This design was run with a modified .lib file in place of the original IHP SG13G2 PDK's. Gate delays, capacitances and power were changed (see the excerpt below), so these are not the results of the original IHP SG13G2. The PDK's .lef, .gds and wire RC files are unchanged.

`src/rtl/reg_write_arbiter.sv`:
```
// Register-file write arbiter: clears x1..x(N-1) after reset, then
// arbitrates ALU (A) and load (B) writebacks onto one registered write port.
module reg_write_arbiter #(
    parameter int XLEN           = 32,
    parameter int REG_ADDR_WIDTH = 5
) (
    input  logic                      i_Clock,
    input  logic                      i_Reset,

    input  logic                      i_A_Valid,
    input  logic [REG_ADDR_WIDTH-1:0] i_A_Addr,
    input  logic [XLEN-1:0]           i_A_Data,
    output logic                      o_A_Ready,

    input  logic                      i_B_Valid,
    input  logic [REG_ADDR_WIDTH-1:0] i_B_Addr,
    input  logic [XLEN-1:0]           i_B_Data,
    output logic                      o_B_Ready,

    output logic                      o_Write_Enable,
    output logic [REG_ADDR_WIDTH-1:0] o_Write_Addr,
    output logic [XLEN-1:0]           o_Write_Data,

    output logic                      o_Init_Done
);

    typedef enum logic {
        S_CLEAR = 1'b0,
        S_RUN   = 1'b1
    } state_e;

    localparam logic GRANT_A = 1'b0;
    localparam logic GRANT_B = 1'b1;

    localparam logic [REG_ADDR_WIDTH-1:0] ADDR_ZERO = '0;
    localparam logic [REG_ADDR_WIDTH-1:0] ADDR_ONE  =
        {{(REG_ADDR_WIDTH-1){1'b0}}, 1'b1};
    localparam logic [REG_ADDR_WIDTH-1:0] ADDR_LAST = '1;

    state_e                      state_q, state_d;
    logic [REG_ADDR_WIDTH-1:0]   cnt_q, cnt_d;
    logic                        last_grant_q, last_grant_d;

    logic                        wr_en_q, wr_en_d;
    logic [REG_ADDR_WIDTH-1:0]   wr_addr_q, wr_addr_d;
    logic [XLEN-1:0]             wr_data_q, wr_data_d;

    logic                        clear_issue;
    logic                        run_en;
    logic                        init_done;
    logic                        grant_a;
    logic                        grant_b;

    // State register; reset always restarts the clear sequence.
    always_ff @(posedge i_Clock) begin
        if (i_Reset) begin
            state_q <= S_CLEAR;
        end else begin
            state_q <= state_d;
        end
    end

    // Leave CLEAR once the highest register has been issued.
    always_comb begin
        state_d = state_q;
        unique case (state_q)
            S_CLEAR: begin
                if (cnt_q == ADDR_LAST) begin
                    state_d = S_RUN;
                end
            end
            S_RUN: begin
                state_d = S_RUN;
            end
            default: begin
                state_d = S_CLEAR;
            end
        endcase
    end

    // Per-state controls: clear writes in CLEAR, arbitration in RUN.
    always_comb begin
        clear_issue = 1'b0;
        run_en      = 1'b0;
        init_done   = 1'b0;
        unique case (state_q)
            S_CLEAR: begin
                clear_issue = 1'b1;
            end
            S_RUN: begin
                run_en    = 1'b1;
                init_done = 1'b1;
            end
            default: begin
                clear_issue = 1'b0;
            end
        endcase
    end

    // Clear address counter, starting at x1 so x0 is never touched.
    always_comb begin
        cnt_d = cnt_q;
        if (clear_issue) begin
            cnt_d = cnt_q + ADDR_ONE;
        end
    end

    // Counter register.
    always_ff @(posedge i_Clock) begin
        if (i_Reset) begin
            cnt_q <= ADDR_ONE;
        end else begin
            cnt_q <= cnt_d;
        end
    end

    // Round-robin grant: a lone requester wins, a tie goes to the one
    // that did not win last time.
    always_comb begin
        grant_a = 1'b0;
        grant_b = 1'b0;
        if (run_en) begin
            if (i_A_Valid && i_B_Valid) begin
                grant_a = (last_grant_q == GRANT_B);
                grant_b = (last_grant_q == GRANT_A);
            end else begin
                grant_a = i_A_Valid;
                grant_b = i_B_Valid;
            end
        end
    end

    // Remember the winner of every handshake.
    always_comb begin
        last_grant_d = last_grant_q;
        if (grant_a) begin
            last_grant_d = GRANT_A;
        end else if (grant_b) begin
            last_grant_d = GRANT_B;
        end
    end

    // Last-grant register; B after reset so A wins the first tie.
    always_ff @(posedge i_Clock) begin
        if (i_Reset) begin
            last_grant_q <= GRANT_B;
        end else begin
            last_grant_q <= last_grant_d;
        end
    end

    // Next write-port contents; x0 writes are consumed but suppressed.
    always_comb begin
        wr_en_d   = 1'b0;
        wr_addr_d = wr_addr_q;
        wr_data_d = wr_data_q;
        if (clear_issue) begin
            wr_en_d   = 1'b1;
            wr_addr_d = cnt_q;
            wr_data_d = '0;
        end else if (grant_a) begin
            wr_en_d   = (i_A_Addr != ADDR_ZERO);
            wr_addr_d = i_A_Addr;
            wr_data_d = i_A_Data;
        end else if (grant_b) begin
            wr_en_d   = (i_B_Addr != ADDR_ZERO);
            wr_addr_d = i_B_Addr;
            wr_data_d = i_B_Data;
        end
    end

    // Write-port register; reset drops anything accepted this cycle.
    always_ff @(posedge i_Clock) begin
        if (i_Reset) begin
            wr_en_q   <= 1'b0;
            wr_addr_q <= '0;
            wr_data_q <= '0;
        end else begin
            wr_en_q   <= wr_en_d;
            wr_addr_q <= wr_addr_d;
            wr_data_q <= wr_data_d;
        end
    end

    assign o_A_Ready      = grant_a;
    assign o_B_Ready      = grant_b;
    assign o_Write_Enable = wr_en_q;
    assign o_Write_Addr   = wr_addr_q;
    assign o_Write_Data   = wr_data_q;
    assign o_Init_Done    = init_done;

endmodule

```
`config.mk`:
```
export PLATFORM = ihp-sg13g2
export DESIGN_NAME = reg_write_arbiter
export DESIGN_NICKNAME = d
export VERILOG_FILES = /design/src/rtl/reg_write_arbiter.sv
export SDC_FILE = /design/constraint.sdc
export NUM_CORES = 1
export LEC_CHECK = 0
export ABC_AREA = 1
export BUFFER_PORTS_ARGS = -buffer_cell sg13g2_buf_2
export CORE_MARGIN = 20
export CORE_UTILIZATION = 53
export CTS_CLUSTER_SIZE = 5
export DETAILED_ROUTE_END_ITERATION = 10
export GPL_TIMING_DRIVEN = 1
export LIB_FILES = /design/modified/sg13g2_stdcell_typ_1p20V_25C.lib
export PLACE_DENSITY = 0.87
export SETUP_SLACK_MARGIN = 0.2
export SYNTH_ARGS = -nofsm -noshare
export SYNTH_HDL_FRONTEND = slang
export SYNTH_SLANG_ARGS = --single-unit
```
`constraint.sdc`:
```
create_clock -name i_Clock -period 1.95 [get_ports i_Clock]
set_clock_uncertainty 0.15 [all_clocks]
set_input_delay 0.195 -clock i_Clock [delete_from_list [all_inputs] [get_ports i_Clock]]
set_output_delay 0.195 -clock i_Clock [all_outputs]
set_load 0.01 [all_outputs]
```
`ihp-sg13g2_excerpts/config.mk`:
```
# From ihp-sg13g2/config.mk (excerpt)
# The design's config.mk overrides what is set with ?=.
export DONT_USE_CELLS += \
sg13g2_lgcp_1 \
sg13g2_sighold \
sg13g2_slgcp_1 \
sg13g2_dfrbp_2
export MIN_ROUTING_LAYER    ?= Metal2
export MAX_ROUTING_LAYER    ?= Metal5
```
`ihp-sg13g2_excerpts/tech.lef`:
```
# From ihp-sg13g2/lef/sg13g2_tech.lef (excerpt)
LAYER Metal1
  TYPE ROUTING ;
  DIRECTION HORIZONTAL ;
  PITCH 0.42 ;
  WIDTH 0.16 ;
END Metal1
LAYER Metal2
  TYPE ROUTING ;
  DIRECTION VERTICAL ;
  PITCH 0.48 ;
  WIDTH 0.20 ;
END Metal2
LAYER Metal3
  TYPE ROUTING ;
  DIRECTION HORIZONTAL ;
  PITCH 0.42 ;
  WIDTH 0.20 ;
END Metal3
LAYER Metal4
  TYPE ROUTING ;
  DIRECTION VERTICAL ;
  PITCH 0.48 ;
  WIDTH 0.20 ;
END Metal4
LAYER Metal5
  TYPE ROUTING ;
  DIRECTION HORIZONTAL ;
  PITCH 0.42 ;
  WIDTH 0.20 ;
END Metal5
# From ihp-sg13g2/lef/sg13g2_stdcell.lef (excerpt)
SITE CoreSite
  CLASS CORE ;
  SIZE 0.48 BY 3.78 ;
END CoreSite
```
`ihp-sg13g2_excerpts/setRC.tcl`:
```
# From ihp-sg13g2/setRC.tcl (excerpt)
# kohm/um and pF/um, for estimates until the routed wires are extracted.
set_layer_rc -layer Metal2 -resistance 2.53519E-03 -capacitance 1.69121E-04
set_layer_rc -layer Metal3 -resistance 1.54329E-03 -capacitance 1.82832E-04
set_layer_rc -layer Metal4 -resistance 6.31424E-04 -capacitance 1.66454E-04
set_layer_rc -layer Metal5 -resistance 6.84051E-04 -capacitance 8.57431E-05
set_wire_rc -signal -resistance 2.07259E-03 -capacitance 1.73072E-04
set_wire_rc -clock -resistance 2.48603E-03 -capacitance 1.44812E-04
```
`ihp-sg13g2_excerpts/modified/cells.lib`:
```
/* Modified .lib (not the original IHP SG13G2 values) */
/* An excerpt, not the whole library; the values are the modified ones that the flow read. It holds,
   for a selection of cell families, the type with the most total area after synthesis of the first
   run. Some cells of the worst setup path after synthesis of the first run are included. Some of
   that path's arcs have their delay table, with only the index points near the path's slews and
   loads. Where several tables fit an arc's edges, the slowest sets its delay; tables that set no
   delay on this path are left out. The other tables are samples, cut to their first index points.
   Everything else is left out. */
/* /design/modified/sg13g2_stdcell_typ_1p20V_25C.lib (modified) */
library (sg13g2_stdcell_typ_1p20V_25C) {
  delay_model : table_lookup;
  capacitive_load_unit (1,pf);
  leakage_power_unit : "1pW";
  time_unit : "1ns";
  voltage_unit : "1V";
  input_threshold_pct_fall : 50;
  input_threshold_pct_rise : 50;
  nom_voltage : 1.2;
  output_threshold_pct_fall : 50;
  output_threshold_pct_rise : 50;
  slew_lower_threshold_pct_fall : 20;
  slew_lower_threshold_pct_rise : 20;
  slew_upper_threshold_pct_fall : 80;
  slew_upper_threshold_pct_rise : 80;
  power_lut_template (POWER_7x7ds1) {
    variable_1 : input_transition_time;
    variable_2 : total_output_net_capacitance;
  }
  lu_table_template (TIMING_DELAY_7x7ds1) {
    variable_1 : input_net_transition;
    variable_2 : total_output_net_capacitance;
  }
  power_lut_template (passive_POWER_7x1ds1) {
    variable_1 : input_transition_time;
  }
  cell (sg13g2_a21oi_1) {
    area : 9.072;
    cell_leakage_power : 137.372;
    pin (Y) {
      direction : "output";
      function : "!((A1*A2)+B1)";
      max_capacitance : 0.3;
      timing () {
        related_pin : "A1";
        timing_sense : negative_unate;
        timing_type : combinational;
        cell_fall (TIMING_DELAY_7x7ds1) {
          index_1 ("0.0186, 0.0966");
          index_2 ("0.001, 0.0234");
          values ( \
            "0.043041, 0.146362", \
            "0.0748095, 0.192153" \
          );
        }
      }
      internal_power () {
        related_pin : "B1";
        rise_power (POWER_7x7ds1) {
          index_1 ("0.0186, 0.0966, 0.174");
          index_2 ("0.001, 0.0234, 0.039");
          values ( \
            "0.00227092, 0.00272402, 0.00268222", \
            "0.00221073, 0.00247201, 0.00252065", \
            "0.00236667, 0.00239449, 0.00245475" \
          );
        }
      }
    }
    pin (A1) {
      direction : "input";
      capacitance : 0.0029235;
      rise_capacitance : 0.00289634;
      fall_capacitance : 0.00295066;
    }
    pin (A2) {
      direction : "input";
      capacitance : 0.00295801;
      rise_capacitance : 0.00300295;
      fall_capacitance : 0.00291307;
    }
    pin (B1) {
      direction : "input";
      capacitance : 0.00279194;
      rise_capacitance : 0.00286034;
      fall_capacitance : 0.00272356;
    }
  }
  cell (sg13g2_and2_1) {
    area : 9.072;
    cell_leakage_power : 191.278;
    pin (X) {
      direction : "output";
      function : "(A*B)";
      max_capacitance : 0.3;
      timing () {
        related_pin : "A";
        timing_sense : positive_unate;
        timing_type : combinational;
        cell_rise (TIMING_DELAY_7x7ds1) {
          index_1 ("0.0186, 0.0966");
          index_2 ("0.001, 0.0234, 0.039");
          values ( \
            "0.079557, 0.162098, 0.214542", \
            "0.118185, 0.201894, 0.254246" \
          );
        }
      }
    }
    pin (A) {
      direction : "input";
      capacitance : 0.00188149;
      rise_capacitance : 0.00188283;
      fall_capacitance : 0.00188015;
    }
    pin (B) {
      direction : "input";
      capacitance : 0.00187673;
      rise_capacitance : 0.00191623;
      fall_capacitance : 0.00183723;
    }
  }
  cell (sg13g2_buf_8) {
    area : 23.5872;
    cell_leakage_power : 879.716;
    pin (X) {
      direction : "output";
      function : "A";
      max_capacitance : 2.4;
      timing () {
        related_pin : "A";
        timing_sense : positive_unate;
        timing_type : combinational;
        cell_rise (TIMING_DELAY_7x7ds1) {
          index_1 ("0.0186, 0.0966, 0.174");
          index_2 ("0.001, 0.1872, 0.312");
          values ( \
            "0.0771012, 0.177621, 0.238158", \
            "0.129276, 0.231419, 0.29175", \
            "0.163221, 0.268073, 0.328274" \
          );
        }
      }
    }
    pin (A) {
      direction : "input";
      capacitance : 0.00916538;
      rise_capacitance : 0.00931847;
      fall_capacitance : 0.00901231;
    }
  }
  cell (sg13g2_dfrbpq_1) {
    area : 48.9888;
    cell_leakage_power : 454.359;
    pin (Q) {
      direction : "output";
      function : "IQ";
      max_capacitance : 0.3;
      timing () {
        related_pin : "CLK";
        timing_sense : non_unate;
        timing_type : rising_edge;
        cell_rise (TIMING_DELAY_7x7ds1) {
          index_1 ("0.0186, 0.0966");
          index_2 ("0.001, 0.0234");
          values ( \
            "0.193827, 0.274729", \
            "0.240415, 0.32203" \
          );
        }
      }
    }
    pin (CLK) {
      direction : "input";
      capacitance : 0.00232653;
      rise_capacitance : 0.00249425;
      fall_capacitance : 0.00213085;
      internal_power () {
        rise_power (passive_POWER_7x1ds1) {
          index_1 ("0.0186, 0.0966");
          values ( \
            "0.0108259, 0.0104473" \
          );
        }
      }
    }
    pin (D) {
      direction : "input";
      capacitance : 0.00119248;
      rise_capacitance : 0.00118401;
      fall_capacitance : 0.00120096;
    }
    pin (RESET_B) {
      direction : "input";
      capacitance : 0.00427279;
      rise_capacitance : 0.00428114;
      fall_capacitance : 0.00426584;
    }
    ff (IQ,IQN) {
      clear : "RESET_B'";
      clocked_on : "CLK";
      next_state : "D";
    }
  }
  cell (sg13g2_inv_1) {
    area : 5.4432;
    cell_leakage_power : 80.6441;
    pin (Y) {
      direction : "output";
      function : "!(A)";
      max_capacitance : 0.3;
      timing () {
        related_pin : "A";
        timing_sense : negative_unate;
        timing_type : combinational;
        cell_rise (TIMING_DELAY_7x7ds1) {
          index_1 ("0.0186, 0.0966");
          index_2 ("0.001, 0.0234");
          values ( \
            "0.0172743, 0.0713134", \
            "0.0334601, 0.106998" \
          );
        }
      }
    }
    pin (A) {
      direction : "input";
      capacitance : 0.00217926;
      rise_capacitance : 0.00221859;
      fall_capacitance : 0.00213994;
    }
  }
  cell (sg13g2_nand2b_1) {
    area : 9.072;
    pin (Y) {
      direction : "output";
      function : "!(!A_N*B)";
      max_capacitance : 0.3;
      timing () {
        related_pin : "B";
        timing_sense : negative_unate;
        timing_type : combinational;
        cell_fall (TIMING_DELAY_7x7ds1) {
          index_1 ("0.0186, 0.0966");
          index_2 ("0.001, 0.0234");
          values ( \
            "0.052619, 0.184183", \
            "0.085025, 0.233473" \
          );
        }
      }
    }
    pin (A_N) {
      direction : "input";
      capacitance : 0.00233187;
      rise_capacitance : 0.00236298;
      fall_capacitance : 0.00230075;
    }
    pin (B) {
      direction : "input";
      capacitance : 0.00314638;
      rise_capacitance : 0.00326946;
      fall_capacitance : 0.00302332;
    }
  }
  cell (sg13g2_nand2b_2) {
    area : 14.5152;
    cell_leakage_power : 182.978;
    pin (Y) {
      direction : "output";
      function : "!(!A_N*B)";
      max_capacitance : 0.6;
    }
    pin (A_N) {
      direction : "input";
      capacitance : 0.00228767;
      rise_capacitance : 0.00232137;
      fall_capacitance : 0.00225397;
    }
    pin (B) {
      direction : "input";
      capacitance : 0.00584029;
      rise_capacitance : 0.00593672;
      fall_capacitance : 0.00574386;
    }
  }
  cell (sg13g2_nor2_1) {
    area : 7.2576;
    cell_leakage_power : 149.262;
    pin (Y) {
      direction : "output";
      function : "!(A+B)";
      max_capacitance : 0.3;
    }
    pin (A) {
      direction : "input";
      capacitance : 0.0031319;
      rise_capacitance : 0.00310255;
      fall_capacitance : 0.00316126;
    }
    pin (B) {
      direction : "input";
      capacitance : 0.00300663;
      rise_capacitance : 0.00308255;
      fall_capacitance : 0.0029307;
    }
  }
  cell (sg13g2_nor2_2) {
    area : 10.8864;
    pin (Y) {
      direction : "output";
      function : "!(A+B)";
      max_capacitance : 0.3;
      timing () {
        related_pin : "A";
        timing_sense : negative_unate;
        timing_type : combinational;
        cell_rise (TIMING_DELAY_7x7ds1) {
          index_1 ("0.0186, 0.0966");
          index_2 ("0.001, 0.0234, 0.039");
          values ( \
            "0.0531827, 0.143374, 0.204606", \
            "0.0846829, 0.184812, 0.247119" \
          );
        }
      }
    }
    pin (A) {
      direction : "input";
      capacitance : 0.00597742;
      rise_capacitance : 0.00593033;
      fall_capacitance : 0.00602451;
    }
    pin (B) {
      direction : "input";
      capacitance : 0.00577245;
      rise_capacitance : 0.00592365;
      fall_capacitance : 0.00562124;
    }
  }
  cell (sg13g2_o21ai_1) {
    area : 9.072;
    cell_leakage_power : 225.419;
    pin (Y) {
      direction : "output";
      function : "!((A1+A2)*B1)";
      max_capacitance : 0.3;
      timing () {
        related_pin : "B1";
        timing_sense : negative_unate;
        timing_type : combinational;
        when : "(!A1 * A2)";
        cell_rise (TIMING_DELAY_7x7ds1) {
          index_1 ("0.0186, 0.0966, 0.174");
          index_2 ("0.001, 0.0234, 0.039");
          values ( \
            "0.0311914, 0.123597, 0.18582", \
            "0.0594905, 0.175235, 0.23881", \
            "0.0743896, 0.218305, 0.287089" \
          );
        }
      }
      internal_power () {
        related_pin : "B1";
        rise_power (POWER_7x7ds1) {
          index_1 ("0.0186, 0.0966, 0.174");
          index_2 ("0.001, 0.0234, 0.039");
          values ( \
            "0.00236481, 0.00308194, 0.00307129", \
            "0.00215065, 0.00275236, 0.00280677", \
            "0.0023577, 0.00255036, 0.00274077" \
          );
        }
      }
    }
    pin (A1) {
      direction : "input";
      capacitance : 0.00266352;
      rise_capacitance : 0.0027367;
      fall_capacitance : 0.00259035;
    }
    pin (A2) {
      direction : "input";
      capacitance : 0.00263907;
      rise_capacitance : 0.00278676;
      fall_capacitance : 0.00249139;
    }
    pin (B1) {
      direction : "input";
      capacitance : 0.00253561;
      rise_capacitance : 0.0026067;
      fall_capacitance : 0.00246452;
    }
  }
  cell (sg13g2_tiehi) {
    area : 7.2576;
    cell_leakage_power : 68.518;
    pin (L_HI) {
      direction : "output";
      function : "1";
    }
  }
}
```
Results with the modified .lib:
The excerpt's cells in the synthesized netlist of the first run:

Cells by type
* dfrbpq_1: count 45, total area 2204.5 µm²
* o21ai_1: count 74, total area 671.3 µm²
* a21oi_1: count 49, total area 444.5 µm²
* nand2b_2: count 23, total area 333.8 µm²
* buf_8: count 8, total area 188.7 µm²
* inv_1: count 19, total area 103.4 µm²
* nand2b_1: count 11, total area 99.8 µm²
* nor2_1: count 12, total area 87.1 µm²
* nor2_2: count 2, total area 21.8 µm²
* and2_1: count 1, total area 9.1 µm²
* tiehi: count 1, total area 7.3 µm²
* types not in the excerpt (9): count 38, total area 315.7 µm²
* total: count 283, total area 4487.0 µm²

Slew, load and delay along the worst setup path after synthesis of the first run:

OpenSTA, ideal clock, no wires.

* kind: register -> register
* clock arrival at the launching flip-flop: 0.0000 ns

Arcs
* dfrbpq_1: arc CLK to Q, edges rise to rise, input transition 0.0000 ns, load 0.0193 pF, cell delay 0.2487 ns
* buf_8: arc A to X, edges rise to rise, input transition 0.1085 ns, load 0.0322 pF, cell delay 0.1517 ns
* nand2_2: arc A to Y, edges rise to fall, input transition 0.0461 ns, load 0.0149 pF, cell delay 0.0943 ns
* nor2_2: arc A to Y, edges fall to rise, input transition 0.0833 ns, load 0.0093 pF, cell delay 0.1159 ns
* buf_8: arc A to X, edges rise to rise, input transition 0.0832 ns, load 0.0548 pF, cell delay 0.1497 ns
* buf_8: arc A to X, edges rise to rise, input transition 0.0591 ns, load 0.0354 pF, cell delay 0.1229 ns
* nand2b_1: arc B to Y, edges rise to fall, input transition 0.0451 ns, load 0.0025 pF, cell delay 0.0726 ns
* o21ai_1: arc B1 to Y, edges fall to rise, input transition 0.0450 ns, load 0.0029 pF, cell delay 0.0492 ns
* a21oi_1: arc A1 to Y, edges rise to fall, input transition 0.0829 ns, load 0.0012 pF, cell delay 0.0702 ns

* data arrival time: 1.0754 ns
* data required time: 1.6396 ns
* slack: 0.5642 ns

Results with the modified .lib:
==> results.sh, run 1 <==
export IMPL_layout_drive_gt1_share=0.341
export IMPL_synth_area_um2=4490
export IMPL_layout_common_cells="buf_2 (130), o21ai_1 (74), a21oi_1 (49), tiehi (45), dfrbpq_1 (44)"
export IMPL_crit_chain="nand2_2 > nor2_2 > buf_8 > buf_2 > buf_2"
export IMPL_drv_fanout=0
export IMPL_drtAntennaViolNets=0
export IMPL_period_needed_ns=1.62
export IMPL_drt_iter0_markers=171
export IMPL_power_density_nw_per_um2=287
export IMPL_slew_viol_final=0
export IMPL_critical_path_depth=5
export IMPL_yosys_warnings=1
export IMPL_setup_violations=0
export IMPL_grt_pass1_wl_um=17500
export IMPL_cts_sinks=45
export IMPL_first_pass_iters=4
export IMPL_numPortBuffers=118
export IMPL_yosysUniqueCellTypes=20
export IMPL_arrival_ns=1.28
export IMPL_place_hpwl_um=8990
export IMPL_cts_root_buf="buf_4"
export IMPL_dr_total_vias=2588
export IMPL_die_w_um=132
export IMPL_multi_input_area_um2=1860
export IMPL_clk_pin_slew_ns=0.06
export IMPL_cts_buffers=9
export IMPL_syn2layout_area_growth_pct=44.4
export IMPL_max_stage_delay_ns=0.27
export IMPL_fillers=334
export IMPL_worst_path_max_delay_cell="dfrbpq_2"
export IMPL_grt_remaining_overflow=0
export IMPL_initial_utilization=0.563
export IMPL_hold_path_class="input pin to flip-flop"
export IMPL_io_pins=119
export IMPL_ys_seq_elements=45
export IMPL_max_freq_mhz=616
export IMPL_holdPathStages=3
export IMPL_rsz0062_at_grt="false"
export IMPL_peakVddDrop_mv=2.93
export IMPL_final_common_cell="buf_2"
export IMPL_crit_fanout=8
export IMPL_cp_top_family="buffers and inverters"
export IMPL_die_area_um2=17400
export IMPL_die_h_um=132
export IMPL_viasPerCell=5.20
export IMPL_max_cap_violations=0
export IMPL_cp_start_kind="flip-flop"
export IMPL_drc_errors=0
export IMPL_grt_usage=0.0912
export IMPL_gp_congestion=0.551
export IMPL_cts_buffer_depth=2
export IMPL_status="completed"
export IMPL_seq_area_frac_synth=0.491
export IMPL_grt_antenna_before_repair=0
export IMPL_finalPower_mw=1.86
export IMPL_num_tap_cells=0
export IMPL_utilization=0.813
export IMPL_crit_path_frequent_cell="buf_2"
export IMPL_finalNetCount=575
export IMPL_core_rowCount=23
export IMPL_grt_pass1_vias=2560
export IMPL_cellLeakagePower_nw=167
export IMPL_htreeDepth=3
export IMPL_cts_tree="done"
export IMPL_relSlewSlack=0.897
export IMPL_wl_per_cell_um=23.5
export IMPL_syn_inst=283
export IMPL_final_setup_tns_ns=0
export IMPL_coreArea_um2=7970
export IMPL_criticalPathCategory="flip-flop to output pin"
export IMPL_grt_max_degree=9
export IMPL_path_buf_inv=3
export IMPL_hold_violations=0
export IMPL_routed_wl_um=11700
export IMPL_clk_latency_ns=0.33
export IMPL_avgSynthCellArea_um2=15.9
export IMPL_seq_area_um2=2210
export IMPL_worst_slew_pin_slew_ns=0.257
export IMPL_diodes=0
export IMPL_period_share=0.833
export IMPL_worst_ep_required_time_ns=1.60
export IMPL_reg2reg_depth=7
export IMPL_worst_setup_path_end_kind="output pin"
-- path summary, 6_finish.rpt --
kind                                            start                            end  slack (ns)
worst min-delay path                     i_B_Data[17]  o_Write_Data[17]$_SDFFE_PP0P_        0.01
worst min register to register  cnt_q[3]$_SDFFE_PP0N_          cnt_q[3]$_SDFFE_PP0N_        0.26
worst max register to register     state_q$_SDFF_PP0_  o_Write_Data[21]$_SDFFE_PP0P_        0.33
worst max-delay path               state_q$_SDFF_PP0_                      o_A_Ready        0.33
-- where the power goes --
group	switching, mW	total (mW)	internal, mW
Clock	0.199	0.442	0.243
Combinational	0.0511	0.190	0.139
Sequential	0.00458	1.23	1.22
Total	0.254	1.86	1.60
-- worst reg2reg max path, stage by stage (launching register included) --
cell,delay [ns]
dfrbpq_2,0.27
nand2_2,0.12
buf_1,0.13
nand2_2,0.10
buf_1,0.20
buf_1,0.26
o21ai_1,0.12
a21oi_1,0.10
-- metal layers --
metal,vias up,wire length [um],GRT usage
Metal5,-,0,0
Metal4,0,417,0
Metal3,80,4570,0.125
Metal2,1136,6710,0.258
Metal1,1372,-,-
-- state kept, by name, indices dropped and copies added (netlist names) --
register        flops
last_grant_q        1
cnt_q               5
o_Write_Addr        5
o_Write_Data       32
o_Write_Enable      1
state_q             1
-- cell type report --
class,count,area share
Sequential cell,45,0.341
Multi-Input combinational cell,196,0.288
Timing Repair Buffer,180,0.281
Tie cell,45,0.0504
Clock buffer,12,0.0235
Inverter,20,0.0171
-- logic make-up after synthesis --
group / after synthesis / share of synthesized area
other: 1 / 0.00162
AOI/OAI and AO/OA: 123 / 0.249
DFF: 45 / 0.491
and+or+nand+nor: 73 / 0.166
buffers and inverters: 41 / 0.0926
-- synthesized netlist by cell type --
cell      number  area, um^2
inv_2          1        7.26
buf_4          2        29.0
nor2_2         2        21.8
nor3_1         4        36.3
dfrbpq_1      45        2200
a21oi_1       49         445
tiehi          1        7.26
inv_1         19         103
buf_2          4        36.3
nor2b_1        1        9.07
nand2_1       15         109
nand2b_2      23         334
nand2b_1      11        99.8
o21ai_1       74         671
and2_1         1        9.07
nor2_1        12        87.1
buf_1          7        50.8
nand2_2        1        10.9
nand3_1        3        27.2
buf_8          8         189
-- metrics by stage --
step	hold WS [ns]	instances	instance area, um^2	worst slack (ns)
floorplan	0.200	327	4810	0.564
global placement	0.222	455	5840	0.354
detailed placement	0.236	455	5840	0.257
CTS	0.00104	491	6370	0.238
global route	0.00605	498	6480	0.201
finish	0.0101	498	6480	0.325
-- repair_timing --
item / 4_1_cts / 5_1_grt
setup endpoints to repair: 1 / 31
setup buffers: 2 / 2
hold buffers: 22 / 5
pin swaps: 1 / 1
resized for setup: 0 / 8
endpoints found under the hold margin: 22 / 5
Power figures use the tool's default switching activity.
==> inputs of run 2 (changes only) <==
Settings changed: ABC_AREA 1 to 0, CORE_UTILIZATION 53 to 44, PLACE_DENSITY 0.87 to 0.77.
Clock period 1.95 ns to 1.3 ns, I/O delays scaled along.
Results with the modified .lib:
==> results.sh, run 2 <==
export IMPL_diodes=0
export IMPL_cts_buffer_depth=2
export IMPL_min_from="i_A_Data[17]"
export IMPL_finalPower_mw=2.87
export IMPL_grt_antenna_before_repair=0
export IMPL_finalNetCount=614
export IMPL_clkPwrFrac=0.236
export IMPL_avgSynthCellArea_um2=16.6
export IMPL_ys_seq_elements=45
export IMPL_num_tap_cells=0
export IMPL_drt_iter0_markers=220
export IMPL_syn_inst=269
export IMPL_cp_start_kind="flip-flop"
export IMPL_yosys_warnings=1
export IMPL_drc_errors=0
export IMPL_die_h_um=141
export IMPL_whs_ns=0.0132
export IMPL_layout_common_cells="buf_2 (124), o21ai_1 (72), dlygate4sd3_1 (46), tiehi (45), dfrbpq_1 (43)"
export IMPL_fin_ws_ns=-0.285
export IMPL_arrival_ns=1.62
export IMPL_synth_area_um2=4460
export IMPL_cts_sinks=45
export IMPL_viasPerCell=5.52
export IMPL_slew_viol_final=0
export IMPL_largest_register_ffs=32
export IMPL_power_density_nw_per_um2=364
export IMPL_worst_setup_path_end_kind="flip-flop"
export IMPL_io_pins=119
export IMPL_initial_utilization=0.470
export IMPL_die_w_um=141
export IMPL_routed_wl_um=14400
export IMPL_synth_ff_type="dfrbpq_1"
export IMPL_synth_common_cells="o21ai_1 (72), dfrbpq_1 (45), nand3b_1 (39), a21oi_1 (35), nor2_1 (11)"
export IMPL_hold_path_class="input pin to flip-flop"
export IMPL_utilization=0.830
export IMPL_wl_metal2_um=7710
export IMPL_grt_remaining_overflow=0
export IMPL_htreeDepth=3
export IMPL_yosysUniqueCellTypes=27
export IMPL_seq_area_frac_synth=0.495
export IMPL_cellLeakagePower_nw=227
export IMPL_grt_usage=0.0966
export IMPL_place_hpwl_um=9700
export IMPL_rsz0062_at_grt="true"
export IMPL_postLayoutCellArea_um2=7870
export IMPL_peakVddDrop_mv=8.13
export IMPL_layout_drive_gt1_share=0.351
export IMPL_holdPathStages=4
export IMPL_synth_top_area_share=0.495
export IMPL_place_ws_ns=-0.294
export IMPL_wl_per_cell_um=26.7
export IMPL_drtAntennaViolNets=0
export IMPL_pwr_share_comb=0.119
export IMPL_coreArea_um2=9480
export IMPL_numPortBuffers=118
export IMPL_grt_pass1_vias=3031
export IMPL_period_share=1.22
export IMPL_reg2reg_from="state_q$_SDFF_PP0_"
export IMPL_cts_tree="done"
export IMPL_clk_latency_ns=0.33
export IMPL_reg2reg_depth=8
export IMPL_synth_most_common_cell="o21ai_1"
export IMPL_r2r_end="o_Write_Addr[2]$_SDFFE_PP0P_"
export IMPL_yosysTopAreaCell="dfrbpq_1"
export IMPL_clk_pin_slew_ns=0.07
export IMPL_period_needed_ns=1.59
export IMPL_worst_slew_pin_slew_ns=0.384
export IMPL_cts_buffers=9
export IMPL_dr_wl_metal4_um=683
export IMPL_die_area_um2=19800
export IMPL_setup_violations=43
export IMPL_drv_fanout=0
export IMPL_gp_congestion=0.571
export IMPL_grt_max_degree=9
export IMPL_syn2layout_area_growth_pct=76.7
export IMPL_switching_share=0.142
export IMPL_max_freq_mhz=631
export IMPL_violations="negative setup slack"
export IMPL_relSlewSlack=0.847
export IMPL_final_common_cell="buf_2"
export IMPL_dr_total_vias=2988
export IMPL_core_rowCount=25
export IMPL_status="finished, violations left"
export IMPL_crit_fanout=5
export IMPL_synth_area_leaders="dfrbpq_1 (49%), o21ai_1 (15%), nand3b_1 (11%), a21oi_1 (7.1%), buf_8 (2.6%)"
export IMPL_placed_area_um2=6270
export IMPL_power_frac_seq=0.645
export IMPL_first_pass_iters=4
export IMPL_r2r_setup_slack_ns=-0.29
export IMPL_hold_path_end="o_Write_Data[17]$_SDFFE_PP0P_"
export IMPL_worst_ep_required_time_ns=1.34
export IMPL_cts_root_buf="buf_4"
export IMPL_metal3WireLength_um=6050
export IMPL_grt_pass1_wl_um=21000
export IMPL_p_sw_mw=0.408
export IMPL_p_int_mw=2.46
export IMPL_max_cap_violations=0
export IMPL_criticalPathCategory="flip-flop to flip-flop"
export IMPL_hold_violations=0
-- run 2: cell types whose count changed after synthesis, sizes merged, moves of 3 or more --
| cell | change |
|---|---|
| nand2b | -30 |
| xor2 | +3 |
| nor2b | +4 |
| buf | +3 |
| or2 | +4 |
| a21oi | -14 |
| nand3b | +39 |
| inv | -18 |
| nand2 | -9 |
-- run 2: how the worst max path moves through the flow --
stage | start | endpoint | slack (ns) | cells after the start
6_report | state_q$_SDFF_PP0_ | o_Write_Addr[2]$_SDFFE_PP0P_ | -0.29 | 8
5_1_grt | state_q$_SDFF_PP0_ | o_Write_Addr[2]$_SDFFE_PP0P_ | -0.32 | 8
4_1_cts | state_q$_SDFF_PP0_ | o_A_Ready | -0.17 | 5
3_5_place_dp | i_A_Valid | o_Write_Data[10]$_SDFFE_PP0P_ | -0.29 | 8
3_3_place_gp | i_A_Valid | o_Write_Data[1]$_SDFFE_PP0P_ | -0.05 | 7
2_1_floorplan | state_q$_SDFF_PP0_ | o_Write_Data[10]$_SDFFE_PP0P_ | -0.04 | 6
-- run 2: power groups by stage --
stage | Clock (mW) | Combinational (mW) | Sequential, mW
2_1_floorplan | 0 | 0.0921 | 1.88
3_3_place_gp | 0 | 0.212 | 1.88
3_5_place_dp | 0 | 0.215 | 1.88
4_1_cts | 0.698 | 0.324 | 1.85
5_1_grt | 0.750 | 0.359 | 1.85
6_report | 0.678 | 0.341 | 1.85
-- run 2: layer usage --
layer,track usage,up-vias,part of all wire
Metal5,0,-,0
Metal4,0.00596,0,0.047
Metal3,0.142,102,0.42
Metal2,0.254,1389,0.53
Metal1,-,1497,-
-- run 2: cell families after synthesis --
| logic type | synth area share |
|---|---|
| AOI/OAI and AO/OA | 0.220 |
| and+or+nand+nor | 0.204 |
| DFF | 0.495 |
| buffers and inverters | 0.0664 |
| xor gates and xnor gates | 0.0130 |
| other | 0.00163 |
-- run 2: repair_timing --
| action | CTS | global route |
|---|---|---|
| hold buffers | 45 | 1 |
| resized for setup | 39 | 14 |
| pin swaps | 23 | 15 |
| endpoints found under the setup margin | 47 | 48 |
| setup buffers | 18 | 4 |
| hold endpoints to repair | 38 | 1 |
-- run 2: per-stage QoR --
step,TNS [ns],std cells
after CTS,-4.00,536
final,-7.15,541
after global placement,-0.479,456
after detailed placement,-2.90,457
after floorplan,-1.15,313
after global routing,-9.57,541
-- run 2: final cells by class --
class                           instances  area, um^2
Timing Repair Buffer                  236        3140
Sequential cell                        45        2210
Multi-Input combinational cell        197        2010
Fill cell                             341        1610
Tie cell                               45         327
Clock buffer                           12         152
Clock inverter                          4        21.8
Inverter                                2        10.9
-- run 2: critical path: stages, from the launching register on --
cell and delay [ns]:
dfrbpq_2 0.30, nand2_2 0.12, buf_1 0.14, buf_1 0.11
buf_2 0.13, buf_8 0.12, nor3_2 0.12, nand3b_1 0.16
o21ai_1 0.09
==> inputs of run 3 (changes only) <==
Settings changed: SETUP_SLACK_MARGIN 0.2 to 0.4.
Results with the modified .lib:
==> results.sh, run 3 (same netlist as run 2, synthesis figures left out) <==
export IMPL_dp_cells=457
export IMPL_placed_area_um2=6140
export IMPL_criticalPathCategory="flip-flop to flip-flop"
export IMPL_rsz0062_at_grt="true"
export IMPL_slew_viol_final=0
export IMPL_cts_tree="done"
export IMPL_io_pins=119
export IMPL_finalPower_mw=2.82
export IMPL_cellLeakagePower_nw=228
export IMPL_cts_buffers=9
export IMPL_peakVddDrop_mv=5.20
export IMPL_first_pass_iters=4
export IMPL_clk_latency_ns=0.34
export IMPL_postLayoutCellArea_um2=7710
export IMPL_setup_violations=39
export IMPL_grt_usage=0.0909
export IMPL_htreeDepth=3
export IMPL_fillers=366
export IMPL_reg2reg_from="state_q$_SDFF_PP0_"
export IMPL_final_common_cell="buf_2"
export IMPL_die_h_um=141
export IMPL_reg2reg_depth=7
export IMPL_r2r_setup_slack_ns=-0.15
export IMPL_seq_area_um2=2240
export IMPL_holdPathStages=3
export IMPL_grt_antenna_before_repair=0
export IMPL_period_share=1.12
export IMPL_place_hpwl_um=9660
export IMPL_die_w_um=141
export IMPL_initial_utilization=0.470
export IMPL_die_area_um2=19800
export IMPL_cts_root_buf="buf_4"
export IMPL_use_metal2=0.244
export IMPL_grt_pass1_vias=2966
export IMPL_drt_iter0_markers=195
export IMPL_dr_total_vias=2954
export IMPL_worst_slew_pin_slew_ns=0.326
export IMPL_viasPerCell=5.34
export IMPL_hold_violations=16
export IMPL_cts_buffer_depth=2
export IMPL_grt_pass1_wl_um=19900
export IMPL_finalNetCount=626
export IMPL_numPortBuffers=118
export IMPL_fin_ws_ns=-0.150
export IMPL_worst_ep_required_time_ns=1.33
export IMPL_largest_register_ffs=32
export IMPL_drv_fanout=0
export IMPL_layout_common_cells="buf_2 (121), o21ai_1 (72), buf_1 (69), tiehi (45), nand3b_1 (39)"
export IMPL_routed_wl_um=13900
export IMPL_crit_fanout=7
export IMPL_fin_cells=553
export IMPL_relSlewSlack=0.870
export IMPL_grt_util_metal3=0.133
export IMPL_num_tap_cells=0
export IMPL_violations="negative hold slack, negative setup slack"
export IMPL_diodes=0
export IMPL_drc_errors=0
export IMPL_r2r_end="o_Write_Data[1]$_SDFFE_PP0P_"
export IMPL_multi_input_area_um2=1990
export IMPL_place_ws_ns=-0.122
export IMPL_whs_ns=-0.0619
export IMPL_worst_setup_path_end_kind="flip-flop"
export IMPL_min_from="i_B_Data[9]"
export IMPL_grt_max_degree=9
export IMPL_arrival_ns=1.48
export IMPL_syn2layout_area_growth_pct=73.0
export IMPL_max_freq_mhz=690
export IMPL_busiest_layer="Metal2"
export IMPL_hold_path_end="o_Write_Data[9]$_SDFFE_PP0P_"
export IMPL_period_needed_ns=1.45
export IMPL_cts_sinks=45
export IMPL_cp_start_kind="flip-flop"
export IMPL_coreArea_um2=9480
export IMPL_wl_per_cell_um=25.1
export IMPL_gp_congestion=0.558
export IMPL_core_rowCount=25
export IMPL_clk_pin_slew_ns=0.06
export IMPL_hold_path_class="input pin to flip-flop"
export IMPL_max_cap_violations=0
export IMPL_grt_remaining_overflow=0
export IMPL_status="finished, violations left"
export IMPL_layout_drive_gt1_share=0.363
export IMPL_drtAntennaViolNets=0
export IMPL_grtUsagemetal4=0
export IMPL_power_density_nw_per_um2=366
-- run 3: cell types whose count changed in the layout (fill, tap and decap cells not counted), moves of 5 or more --
cell           change
buf_1             +39
buf_8              +5
dfrbpq_1          -18
dfrbpq_2          +18
dlygate4sd3_1     -23
-- run 3: report_power, final --
part           internal, mW  switching (mW)  total (mW)
Clock                 0.374           0.307       0.681
Sequential             1.84          0.0112        1.85
Combinational         0.203          0.0805       0.283
-- run 3: worst max path at each step --
stage                        from  slack [ns]                            end
6_report       state_q$_SDFF_PP0_       -0.15   o_Write_Data[1]$_SDFFE_PP0P_
4_1_cts        state_q$_SDFF_PP0_       -0.11                      o_A_Ready
3_3_place_gp            i_B_Valid       -0.09  o_Write_Data[24]$_SDFFE_PP0P_
3_5_place_dp   state_q$_SDFF_PP0_       -0.12  o_Write_Data[31]$_SDFFE_PP0P_
2_1_floorplan  state_q$_SDFF_PP0_       -0.04  o_Write_Data[10]$_SDFFE_PP0P_
5_1_grt        state_q$_SDFF_PP0_       -0.24  o_Write_Data[30]$_SDFFE_PP0P_
-- run 3: final cells by class --
| class | instances | share of cell area |
|---|---|---|
| repair buffers | 248 | 0.384 |
| flip-flops and latches | 45 | 0.291 |
| multi-input cells | 197 | 0.259 |
| tie cells | 45 | 0.0424 |
| clock buffers | 12 | 0.0198 |
| clock inverters | 4 | 0.00282 |
| inverters | 2 | 0.00141 |
-- run 3: timing repair --
| action | in CTS | in global routing |
|---|---|---|
| hold buffers | 20 | 3 |
| setup buffers | 43 | 14 |
| hold endpoints to repair | 40 | 23 |
| endpoints found under the setup margin | 86 | 86 |
| gates resized for setup | 52 | 19 |
| pin swaps | 25 | 5 |
-- run 3: routing by layer --
layer | up-vias | share of wire | wire (um)
Metal5 | - | 0.0013 | 18
Metal4 | 2 | 0.032 | 442
Metal3 | 87 | 0.41 | 5730
Metal2 | 1351 | 0.55 | 7680
Metal1 | 1514 | - | -
-- run 3: per-stage QoR --
stage,TNS [ns],util
floorplan,-1.15,-
global placement,-1.57,0.648
detailed placement,-2.60,0.648
CTS,-1.79,0.781
global route,-6.64,0.813
finish,-2.90,0.813
-- run 3: critical path, cell delays in order (launching register included) --
cell and delay (ns):
dfrbpq_2 0.29, nand2_2 0.11, nor2_2 0.14, buf_8 0.16, buf_2 0.12, buf_2 0.12
o21ai_1 0.09, a21oi_1 0.11
